**config.mk**
```make
export PLATFORM = ihp-sg13g2
export DESIGN_NAME = led_sequencer
export DESIGN_NICKNAME = d
export VERILOG_FILES = /design/src/rtl/led_sequencer_pkg.sv /design/src/rtl/led_prescaler.sv /design/src/rtl/led_sequencer.sv
export SDC_FILE = /design/constraint.sdc
export NUM_CORES = 1
export LEC_CHECK = 0
export BUFFER_PORTS_ARGS = -buffer_cell sg13g2_buf_2
export CAP_MARGIN = 20
export CORE_MARGIN = 25
export CORE_UTILIZATION = 50
export DETAILED_ROUTE_END_ITERATION = 10
export PLACE_DENSITY = 0.72
export SLEW_MARGIN = 15
export SYNTH_ARGS = -nofsm -noshare
export SYNTH_HDL_FRONTEND = slang
export SYNTH_SLANG_ARGS = --single-unit
```
**constraint.sdc**
```tcl
create_clock -name clk -period 1.9 [get_ports clk]
set_input_delay 0.095 -clock clk [delete_from_list [all_inputs] [get_ports clk]]
set_output_delay 0.095 -clock clk [all_outputs]
set_load 0.05 [all_outputs]
```
**src/rtl/led_sequencer_pkg.sv**
```systemverilog
// led_sequencer_pkg: shared mode, cfg_sel and FSM state encodings for the LED sequencer
package led_sequencer_pkg;
  typedef enum logic [1:0] {
    MODE_STATIC = 2'd0,
    MODE_BLINK  = 2'd1,
    MODE_ROTL   = 2'd2,
    MODE_ROTR   = 2'd3
  } mode_e;
  typedef enum logic [1:0] {
    SEL_PATTERN = 2'd0,
    SEL_MODE    = 2'd1,
    SEL_PS_LO   = 2'd2,
    SEL_PS_HI   = 2'd3
  } cfg_sel_e;
  typedef enum logic [1:0] {
    ST_IDLE = 2'd0,
    ST_RUN  = 2'd1,
    ST_EMIT = 2'd2
  } state_e;
endpackage

```
**src/rtl/led_prescaler.sv**
```systemverilog
// led_prescaler: step prescale counter with terminal-count compare
//   clk, rst_n  : clock, async active-low reset
//   clr         : clear the counter (wins over counting)
//   en          : count enable (sequencer in RUN)
//   prescale    : terminal value, compared live so changes apply on the next compare
//   tc          : terminal count, only while enabled
module led_prescaler #(
  parameter int W = 16
) (
  input  logic         clk,
  input  logic         rst_n,
  input  logic         clr,
  input  logic         en,
  input  logic [W-1:0] prescale,
  output logic         tc
);
  logic [W-1:0] cnt;
  // a counter already above a newly lowered prescale simply wraps through zero
  assign tc = en && (cnt == prescale);
  always_ff @(posedge clk or negedge rst_n)
    if (!rst_n) cnt <= '0;
    else cnt <= (clr || tc) ? '0 : en ? cnt + W'(1) : cnt;
endmodule

```
**src/rtl/led_sequencer.sv**
```systemverilog
// led_sequencer: steps an 8-bit LED pattern and writes it to the LED register
//   clk, rst_n           : clock, async active-low reset
//   cfg_data/write/sel   : config write (0 pattern, 1 mode, 2 prescale lo, 3 prescale hi)
//   led_data/write/addr  : LED register write port, strobed for one cycle per EMIT
//   busy                 : high in RUN or EMIT
//   LED_SEQ_BOUNCE_EN    : when defined, mode 3 bounces between bit 0 and bit 7
//                          instead of rotating right
module led_sequencer
  import led_sequencer_pkg::*;
#(
  parameter int PRESCALE_W = 16
) (
  input  logic       clk,
  input  logic       rst_n,
  input  logic [7:0] cfg_data,
  input  logic       cfg_write,
  input  logic [1:0] cfg_sel,
  output logic [7:0] led_data,
  output logic       led_write,
  output logic       led_addr,
  output logic       busy
);
  state_e state, state_nx;
  mode_e mode;
  cfg_sel_e sel;
  logic [7:0] base, cur, cur_step;
  logic [PRESCALE_W-1:0] prescale;
  logic [15:0] ps16, ps_new;
  logic load, run, emit, tc;
`ifdef LED_SEQ_BOUNCE_EN
  logic dir, dir_nx;
`endif
  assign sel = cfg_sel_e'(cfg_sel);
  assign load = cfg_write && (sel == SEL_PATTERN || sel == SEL_MODE);
  assign run = state == ST_RUN;
  assign emit = state == ST_EMIT;
  // prescale bytes are merged in a 16-bit view, bits beyond PRESCALE_W drop out on the cast
  assign ps16 = 16'(prescale);
  assign ps_new = (sel == SEL_PS_HI) ? {cfg_data, ps16[7:0]} : {ps16[15:8], cfg_data};
  led_prescaler #(.W(PRESCALE_W)) u_prescaler (
    .clk      (clk),
    .rst_n    (rst_n),
    .clr      (load),
    .en       (run),
    .prescale (prescale),
    .tc       (tc)
  );
  // a pattern/mode write overrides any pending step or EMIT
  always_comb
    state_nx = load ? ST_EMIT
             : emit ? (mode == MODE_STATIC ? ST_IDLE : ST_RUN)
             : (run && tc) ? ST_EMIT : state;
  always_comb begin
`ifdef LED_SEQ_BOUNCE_EN
    // dir=1 means moving left; turn around once the edge bit is reached
    dir_nx = dir ? !cur[7] : cur[0];
`endif
    cur_step = cur;
    case (mode)
      MODE_BLINK: cur_step = (cur == base) ? 8'h00 : base;
      MODE_ROTL:  cur_step = {cur[6:0], cur[7]};
`ifdef LED_SEQ_BOUNCE_EN
      MODE_ROTR:  cur_step = dir_nx ? {cur[6:0], 1'b0} : {1'b0, cur[7:1]};
`else
      MODE_ROTR:  cur_step = {cur[0], cur[7:1]};
`endif
      default:    cur_step = cur;
    endcase
  end
  always_ff @(posedge clk or negedge rst_n)
    if (!rst_n) begin
      state    <= ST_IDLE;
      mode     <= MODE_STATIC;
      base     <= 8'h00;
      cur      <= 8'h00;
      prescale <= '0;
`ifdef LED_SEQ_BOUNCE_EN
      dir      <= 1'b0;
`endif
    end else begin
      state <= state_nx;
      if (cfg_write && sel == SEL_PATTERN) begin
        base <= cfg_data;
        cur  <= cfg_data;
`ifdef LED_SEQ_BOUNCE_EN
        dir  <= 1'b0;
`endif
      end else if (cfg_write && sel == SEL_MODE) begin
        mode <= mode_e'(cfg_data[1:0]);
        cur  <= base;
`ifdef LED_SEQ_BOUNCE_EN
        dir  <= 1'b0;
`endif
      end else if (run && tc) begin
        cur <= cur_step;
`ifdef LED_SEQ_BOUNCE_EN
        dir <= dir_nx;
`endif
      end
      if (cfg_write && (sel == SEL_PS_LO || sel == SEL_PS_HI)) prescale <= PRESCALE_W'(ps_new);
    end
  // outputs decode the state directly so an async reset drops the strobe at once
  assign led_write = emit;
  assign led_addr  = emit;
  assign led_data  = emit ? cur : 8'h00;
  assign busy      = state != ST_IDLE;
endmodule

```
==> results.json, run 1 <==
{
  "cap_violations": 0,
  "p_leak_nw": 302,
  "metal2_usage_pct": 12.9,
  "tightest_slew_ps": 506,
  "die-area_sq_um": 22800,
  "synth_area_leaders": "dfrbpq_1 50%, mux2_1 15%, xnor2_1 5.4%",
  "place_congestion": 0.476,
  "drv_fanout": 0,
  "busiest_layer": "Metal2",
  "syn-num-nets": 278,
  "synth_cells": 265,
  "maxSlewViolCount": 0,
  "critical_path_peak_fanout": 7,
  "antenna_cells": 0,
  "die_h_um": 151,
  "insertion_delay_ps": 240,
  "setup_viol": 0,
  "max_slew_margin_pct": 79.8,
  "cts_setup_buffers": 0,
  "rsz0062_at_grt": "false",
  "wl_mm": 8.31,
  "cts_tree": "done",
  "dr.pass1.iters": 4,
  "seqPwrFrac_pct": 62.4,
  "synth.largest_area_cell": "dfrbpq_1",
  "p_clk_share_pct": 13.7,
  "dieWidth_um": 151,
  "initial_core_util_pct": 51.6,
  "p_switching_mw": 0.768,
  "core-area_sq_um": 9860,
  "ioPinCount": 24,
  "cp-start-kind": "register",
  "gr-total-overflow": 0,
  "root_buffer": "buf_4",
  "drc_errors": 0,
  "avgSynthCellArea_sq_um": 19.2,
  "grt_max_degree": 9,
  "switching_share_pct": 25.2,
  "drive_gt1_share_pct": 12.0,
  "antenna_found_initial": 0,
  "multi_input_area_sq_um": 2440,
  "yosys_register_bits": 52,
  "status": "completed",
  "nets": 320,
  "p_comb_share_pct": 23.9,
  "setup_tns_ps": 0,
  "synth_area_sq_um": 5090,
  "ir_drop_v": 0.00371,
  "p_int_mw": 2.27,
  "worst_ep_arrival_time_ps": 1490,
  "grtUsagemetal4_pct": 0,
  "endpoint_kind": "register",
  "post_cts_resized": 0,
  "power_density_nw_per_um2": 552,
  "whs_ps": 72.2,
  "htree_levels": 3,
  "hold_buffers": 0,
  "grt_pass1_wl_mm": 13.2,
  "regArea_sq_um": 2550,
  "syn2layout_area_growth_pct": 8.13,
  "yosys_warnings": 1,
  "clk_pin_slew_ps": 50,
  "hpwl_mm": 6.47,
  "synth.most_common_cell": "dfrbpq_1",
  "grt_pass1_vias": 2061,
  "cts_sinks": 52,
  "row_count": 26,
  "grt_use_metal3_pct": 8.74,
  "seq_area_frac_synth_pct": 50.0,
  "hold_class": "in2reg",
  "final_area_sq_um": 5500,
  "yosys-top-cells-count": "52 x dfrbpq_1, 42 x mux2_1, 19 x xnor2_1",
  "wl_per_cell_um": 26.9,
  "portBuffers": 23,
  "post-route-min-period_ps": 1380,
  "critPathRequiredTime_ps": 2010,
  "final.fill_count": 528,
  "hold_viol": 0,
  "nWellTaps": 0,
  "synth_cell_types": 26,
  "cts_max_path_buffers": 2,
  "dpl_cell_area_sq_um": 5350,
  "vias": 1925,
  "finalClockSkew_ps": 7.41,
  "crit_type": "reg2reg",
  "grt.total_usage_pct": 5.28,
  "fin_crit_sh_pct": 72.5,
  "synth_top_area_share_pct": 50.0,
  "drt_iter0_markers": 113,
  "numCtsBuffers": 9,
  "max_freq_mhz": 726,
  "ant_nets": 0,
  "synth_ff_type": "dfrbpq_1",
  "vias_per_cell": 6.23
}
## power groups by stage
stage	logic (mW)	registers, mW	clock network, mW
after floorplan	0.569	1.87	0
after global placement	0.719	1.92	0
after detailed placement	0.728	1.92	0
after CTS	0.732	1.90	0.432
after global routing	0.792	1.92	0.472
final	0.726	1.90	0.416
## metal layers
layer,wire [um],up-vias
Metal2,4240,853
Metal3,3890,17
Metal5,0,-
Metal1,-,1055
Metal4,180,0
## state kept, by name (all words and copies together) (netlist names)
name             flops
prescale            16
u_prescaler.cnt     16
base                 8
cur                  8
mode                 2
state                2
## cell type report
type	count	area share [%]
clock buffers	9	2.37
clock inverters	4	0.396
inverters	4	0.396
multi-input cells	198	44.3
flip-flops and latches	52	46.3
repair buffers	42	6.30
## kinds of logic after synthesis
logic type,Yosys count,share of synthesized area [%]
AND/OR/NAND/NOR,80,14.6
AO/OA/AOI/OAI,41,8.27
multiplexers,42,15.0
flip-flops,52,50.0
buffers and inverters,15,2.10
XOR/XNOR,35,9.98
## stage by stage
step	setup WS, ps	cells	total power, mW	util [%]
global placement	577	296	2.64	54.3
floorplan	750	265	2.44	-
global route	385	309	3.19	55.8
finish	523	309	3.04	55.8
CTS	541	309	3.06	55.8
detailed placement	523	296	2.65	54.3
## layout by cell type (no fill, tap or decap), types with 8 or more instances in the layout
| cell | synthesis | layout |
|---|---|---|
| a21o_1 | 10 | 10 |
| xor2_1 | 16 | 16 |
| nor2_1 | 16 | 16 |
| o21ai_1 | 13 | 13 |
| a21oi_1 | 15 | 15 |
| dfrbpq_1 | 52 | 52 |
| nor2b_1 | 10 | 10 |
| and2_1 | 9 | 9 |
| nand3_1 | 13 | 13 |
| buf_1 | 8 | 19 |
| mux2_1 | 42 | 42 |
| inv_1 | 4 | 8 |
| buf_4 | 0 | 9 |
| nand4_1 | 9 | 9 |
| buf_2 | 3 | 23 |
| xnor2_1 | 19 | 19 |
## worst paths after layout
check                                      end  cells past startpoint  slack (ps)                from
setup reg to reg           u_prescaler.cnt[11]                      5         520  u_prescaler.cnt[0]
min in group asynchronous               cur[3]                      1          90               rst_n
max in group asynchronous   u_prescaler.cnt[8]                      3        1290               rst_n
setup / recovery           u_prescaler.cnt[11]                      5         520  u_prescaler.cnt[0]
hold reg to reg                    prescale[4]                      1         330         prescale[4]
hold / removal                         base[5]                      2          70         cfg_data[5]
## critical path: stages, from the launching register on
cell and delay, ps:
dfrbpq_1 250, nand4_1 190, a21oi_2 170, nand4_1 350
or3_1 220, a21oi_1 70
(Power assumes the default switching activity.)
==> run 2: changes to the inputs <==
--- a/config.mk
+++ b/config.mk
@@ -10,7 +10,7 @@
 export CORE_MARGIN = 25
 export CORE_UTILIZATION = 50
 export DETAILED_ROUTE_END_ITERATION = 10
-export PLACE_DENSITY = 0.72
+export PLACE_DENSITY = 0.75
 export SLEW_MARGIN = 15
 export SYNTH_ARGS = -nofsm -noshare
 export SYNTH_HDL_FRONTEND = slang
==> constraint.sdc (replaced) <==
create_clock -name clk -period 1.14 [get_ports clk]
set_input_delay 0.057 -clock clk [delete_from_list [all_inputs] [get_ports clk]]
set_output_delay 0.057 -clock clk [all_outputs]
set_load 0.05 [all_outputs]
==> results.json, run 2 (synthesized netlist as in run 1, its figures left out) <==
{
  "drv_fanout": 0,
  "hold_class": "in2reg",
  "initial_core_util_pct": 51.6,
  "placedCellCount": 335,
  "cts_tree": "done",
  "final_common_cell": "buf_1",
  "p_leak_nw": 277,
  "hp-start": "cfg_data[6]",
  "drt_iter0_markers": 201,
  "multi_input_area_sq_um": 2460,
  "htree_levels": 3,
  "wl_mm": 9.67,
  "drc_errors": 0,
  "mostFrequentLayoutCells": "54 x buf_1, 42 x mux2_1, 38 x dfrbpq_1",
  "final_cells": 358,
  "maxSlewViolCount": 0,
  "drive_gt1_share_pct": 19.6,
  "cts_max_path_buffers": 2,
  "worst_ep_arrival_time_ps": 1320,
  "status": "complete, but fails checks",
  "endpoint_kind": "register",
  "dr.pass1.iters": 4,
  "nets": 369,
  "cap_violations": 0,
  "hold_buffers": 0,
  "rr_startpoint": "u_prescaler.cnt[5]",
  "place_congestion": 0.490,
  "antenna_cells": 0,
  "vias": 2217,
  "row_count": 26,
  "wl_per_cell_um": 27.0,
  "ioPinCount": 24,
  "fin_util_pct": 60.9,
  "violations": "negative setup slack",
  "insertion_delay_ps": 230,
  "portBuffers": 23,
  "numCtsBuffers": 9,
  "post-route-min-period_ps": 1200,
  "cp-start-kind": "register",
  "syn2layout_area_growth_pct": 17.9,
  "crit_chain": "xnor2_1 -> nand4_1 -> buf_1 -> nor3_2 -> a21oi_2 -> buf_8 -> mux2_1",
  "rsz0062_at_grt": "true",
  "antenna_found_initial": 0,
  "clk_pin_slew_ps": 50,
  "critPathMaxStageDelay_ps": 230,
  "grt_pass1_vias": 2317,
  "reg.largest.list": "prescale (16), u_prescaler.cnt (16)",
  "critical_path_peak_fanout": 8,
  "nWellTaps": 0,
  "root_buffer": "buf_4",
  "crit_type": "reg2reg",
  "grt_max_degree": 9,
  "dieWidth_um": 151,
  "finalWorstSetupSlack_ps": -62.1,
  "regArea_sq_um": 2570,
  "critPathRequiredTime_ps": 1260,
  "max_freq_mhz": 832,
  "tightest_slew_ps": 562,
  "core-area_sq_um": 9860,
  "die-area_sq_um": 22800,
  "die_h_um": 151,
  "ant_nets": 0,
  "grt_pass1_wl_mm": 15.2,
  "setup_viol": 17,
  "ir_drop_v": 0.00919,
  "power_density_nw_per_um2": 890,
  "final.fill_count": 493,
  "hold_viol": 0,
  "grt.total_usage_pct": 6.03,
  "cts_sinks": 52,
  "vias_per_cell": 6.19,
  "slowest_stage": "dfrbpq_1",
  "gr-total-overflow": 0,
  "max_slew_margin_pct": 77.6,
  "critPathLaunch": "u_prescaler.cnt[5]",
  "regToRegSetupSlack_ps": -60,
  "hpwl_mm": 7.32,
  "finalClockSkew_ps": 4.94,
  "fin_crit_sh_pct": 105
}
## run 2: cell count changes in the layout (fill, tap and decap cells not counted), moves of 2 or more
cell / previous run / this run
buf_1: 19 / 54
buf_2: 23 / 29
buf_4: 9 / 15
buf_8: 0 / 2
dfrbpq_1: 52 / 38
dfrbpq_2: 0 / 14
## run 2: per-layer routing
metal	vias up	wire length [um]	GRT usage, %
Metal1	1149	-	-
Metal4	2	194	0
Metal3	41	4210	9.40
Metal2	1025	5250	15.4
Metal5	-	15	0
## run 2: cell type report
class | count | area share, %
Clock inverter | 4 | 0.363
Sequential cell | 52 | 42.9
Multi-Input combinational cell | 198 | 41.1
Timing Repair Buffer | 91 | 13.1
Inverter | 4 | 0.393
Clock buffer | 9 | 2.18
## run 2: stage by stage
step | power, mW | cell area [sq um] | setup TNS (ps) | hold slack (ps) | worst slack [ps]
finish | 5.34 | 6000 | -590 | 45.2 | -62.1
global route | 5.58 | 6000 | -2450 | 22.7 | -142
detailed placement | 4.55 | 5650 | -678 | 283 | -52.8
CTS | 5.29 | 5920 | -32.8 | 31.6 | -8.71
floorplan | 4.06 | 5090 | 0 | 154 | 18.3
global placement | 4.50 | 5650 | -92.0 | 280 | -19.3
## run 2: worst paths after layout
check,cells past startpoint,endpoint
worst min register to register,1,prescale[5]
worst max-delay path,7,cur[2]
worst max register to register,7,cur[2]
max in group asynchronous,3,state[1]
worst min-delay path,2,prescale[6]
min in group asynchronous,1,cur[5]
## run 2: repair_timing
| item | 4_1_cts | 5_1_grt |
|---|---|---|
| endpoints found under the setup margin | 32 | 36 |
| setup buffers | 6 | 5 |
| resized for setup | 14 | 18 |
| pin swaps | 6 | 9 |
## run 2: report_power, final
group	internal (mW)	switching [mW]
registers	2.92	0.157
clock network	0.302	0.401
logic	0.724	0.835
total	3.95	1.39
## run 2: worst max-delay path, delay by kind of cell (launching register included)
family | cells | cell delay [ps]
and+or+nand+nor | 2 | 270
buffers and inverters | 2 | 240
DFF | 1 | 230
muxes | 1 | 130
xor gates and xnor gates | 1 | 110
AOI/OAI and AO/OA | 1 | 100
==> run 3: changes to the inputs <==
--- a/config.mk
+++ b/config.mk
@@ -9,6 +9,7 @@
 export CAP_MARGIN = 20
 export CORE_MARGIN = 25
 export CORE_UTILIZATION = 50
+export CTS_CLUSTER_SIZE = 6
 export DETAILED_ROUTE_END_ITERATION = 10
 export PLACE_DENSITY = 0.75
 export SLEW_MARGIN = 15
==> constraint.sdc (replaced) <==
create_clock -name clk -period 1.14 [get_ports clk]
set_input_delay 0.342 -clock clk [delete_from_list [all_inputs] [get_ports clk]]
set_output_delay 0.342 -clock clk [all_outputs]
set_load 0.05 [all_outputs]
==> results.json, run 3 (synthesized netlist as in run 1, its figures left out) <==
{
  "status": "complete, but fails checks",
  "violations": "negative setup slack",
  "mostFrequentLayoutCells": "66 x buf_1, 46 x dfrbpq_1, 42 x mux2_1",
  "wl_per_cell_um": 25.4,
  "insertion_delay_ps": 230,
  "fin_crit_sh_pct": 109,
  "hold_buffers": 0,
  "nWellTaps": 0,
  "core-area_sq_um": 9860,
  "dieWidth_um": 151,
  "portBuffers": 23,
  "numCtsBuffers": 9,
  "whs_ps": 327,
  "hold_viol": 0,
  "fin_util_pct": 65.7,
  "hold_class": "in2reg",
  "initial_core_util_pct": 51.6,
  "drive_gt1_share_pct": 23.3,
  "die-area_sq_um": 22800,
  "wl_mm": 9.69,
  "root_buffer": "buf_4",
  "grt_pass1_wl_mm": 15.7,
  "hpwl_mm": 7.46,
  "ioPinCount": 24,
  "maxSlewViolCount": 0,
  "gr-total-overflow": 0,
  "final.fill_count": 462,
  "finalClockSkew_ps": 4.71,
  "dpl_cell_area_sq_um": 5950,
  "max_slew_margin_pct": 81.4,
  "cap_violations": 0,
  "power_density_nw_per_um2": 858,
  "cts_max_path_buffers": 2,
  "cts_sinks": 52,
  "row_count": 26,
  "die_h_um": 151,
  "antenna_found_initial": 0,
  "grt_max_degree": 9,
  "grt.total_usage_pct": 6.16,
  "place_congestion": 0.492,
  "tightest_slew_ps": 466,
  "worst_ep_arrival_time_ps": 1360,
  "rsz0062_at_grt": "true",
  "p_leak_nw": 261,
  "grt_pass1_vias": 2438,
  "ant_nets": 0,
  "htree_levels": 3,
  "ir_drop_v": 0.00647,
  "drt_iter0_markers": 177,
  "final_common_cell": "buf_1",
  "setup_viol": 37,
  "final_area_sq_um": 6480,
  "nets": 393,
  "antenna_cells": 0,
  "vias_per_cell": 5.97,
  "dr.pass1.iters": 4,
  "clk_pin_slew_ps": 50,
  "setup_tns_ps": -2800,
  "crit_type": "reg2reg",
  "critPathRequiredTime_ps": 1260,
  "critical_path_peak_fanout": 8,
  "cts_tree": "done",
  "vias": 2280,
  "reg.largest.list": "prescale (16), u_prescaler.cnt (16)",
  "drv_fanout": 0,
  "post-route-min-period_ps": 1240,
  "syn2layout_area_growth_pct": 27.3,
  "max_freq_mhz": 806,
  "drc_errors": 0,
  "endpoint_kind": "register",
  "finalWorstSetupSlack_ps": -100,
  "cp-start-kind": "register"
}
[run 3: worst paths after layout]
kind / depth (start not counted) / start / slack, ps / end
worst max-delay path: 8 / state[1] / -100 / cur[5]
worst min-delay path: 2 / cfg_data[6] / 330 / base[6]
worst max register to register: 8 / state[1] / -100 / cur[5]
worst min register to register: 1 / prescale[2] / 330 / prescale[2]
max in group asynchronous: 3 / rst_n / 470 / u_prescaler.cnt[2]
min in group asynchronous: 1 / rst_n / 380 / cur[0]
[run 3: critical path: stages (launching register included)]
cell      delay [ps]
dfrbpq_2         210
buf_1             70
buf_2             80
nand2b_1         110
buf_2            100
nor4_2           190
a21oi_2          120
buf_8            110
mux2_1           130
[run 3: final cells by class]
cell class | count | area (sq um) | area share (%)
Clock buffer | 9 | 131 | 2.02
Clock inverter | 4 | 21.8 | 0.336
Sequential cell | 52 | 2560 | 39.5
Timing Repair Buffer | 115 | 1230 | 18.9
Multi-Input combinational cell | 198 | 2510 | 38.8
Inverter | 4 | 27.2 | 0.420
[run 3: routing by layer]
layer | routed length (um) | global-route usage, % | part of all wire, %
Metal5 | 0 | 0 | 0
Metal4 | 157 | 0 | 1.6
Metal3 | 4250 | 9.57 | 44
Metal2 | 5290 | 15.8 | 55
[run 3: repair_timing]
action                                  in CTS  in global routing
endpoints found under the setup margin      25                 37
gates resized for setup                     32                 22
setup buffers                               11                  3
cloned                                       0                  0
pin swaps                                    9                 15
[run 3: report_power, final]
group	total [mW]	switching, mW	internal [mW]
clock	0.689	0.387	0.302
sequential	3.10	0.179	2.92
combinational	1.77	0.847	0.923
[run 3: stage by stage]
step,cells,power [mW],setup slack [ps]
after floorplan,265,4.06,-1.03
final,382,5.56,-100
after global placement,353,4.55,-120
after global routing,382,5.82,-169
after detailed placement,355,4.59,-163
after CTS,379,5.49,-85.8
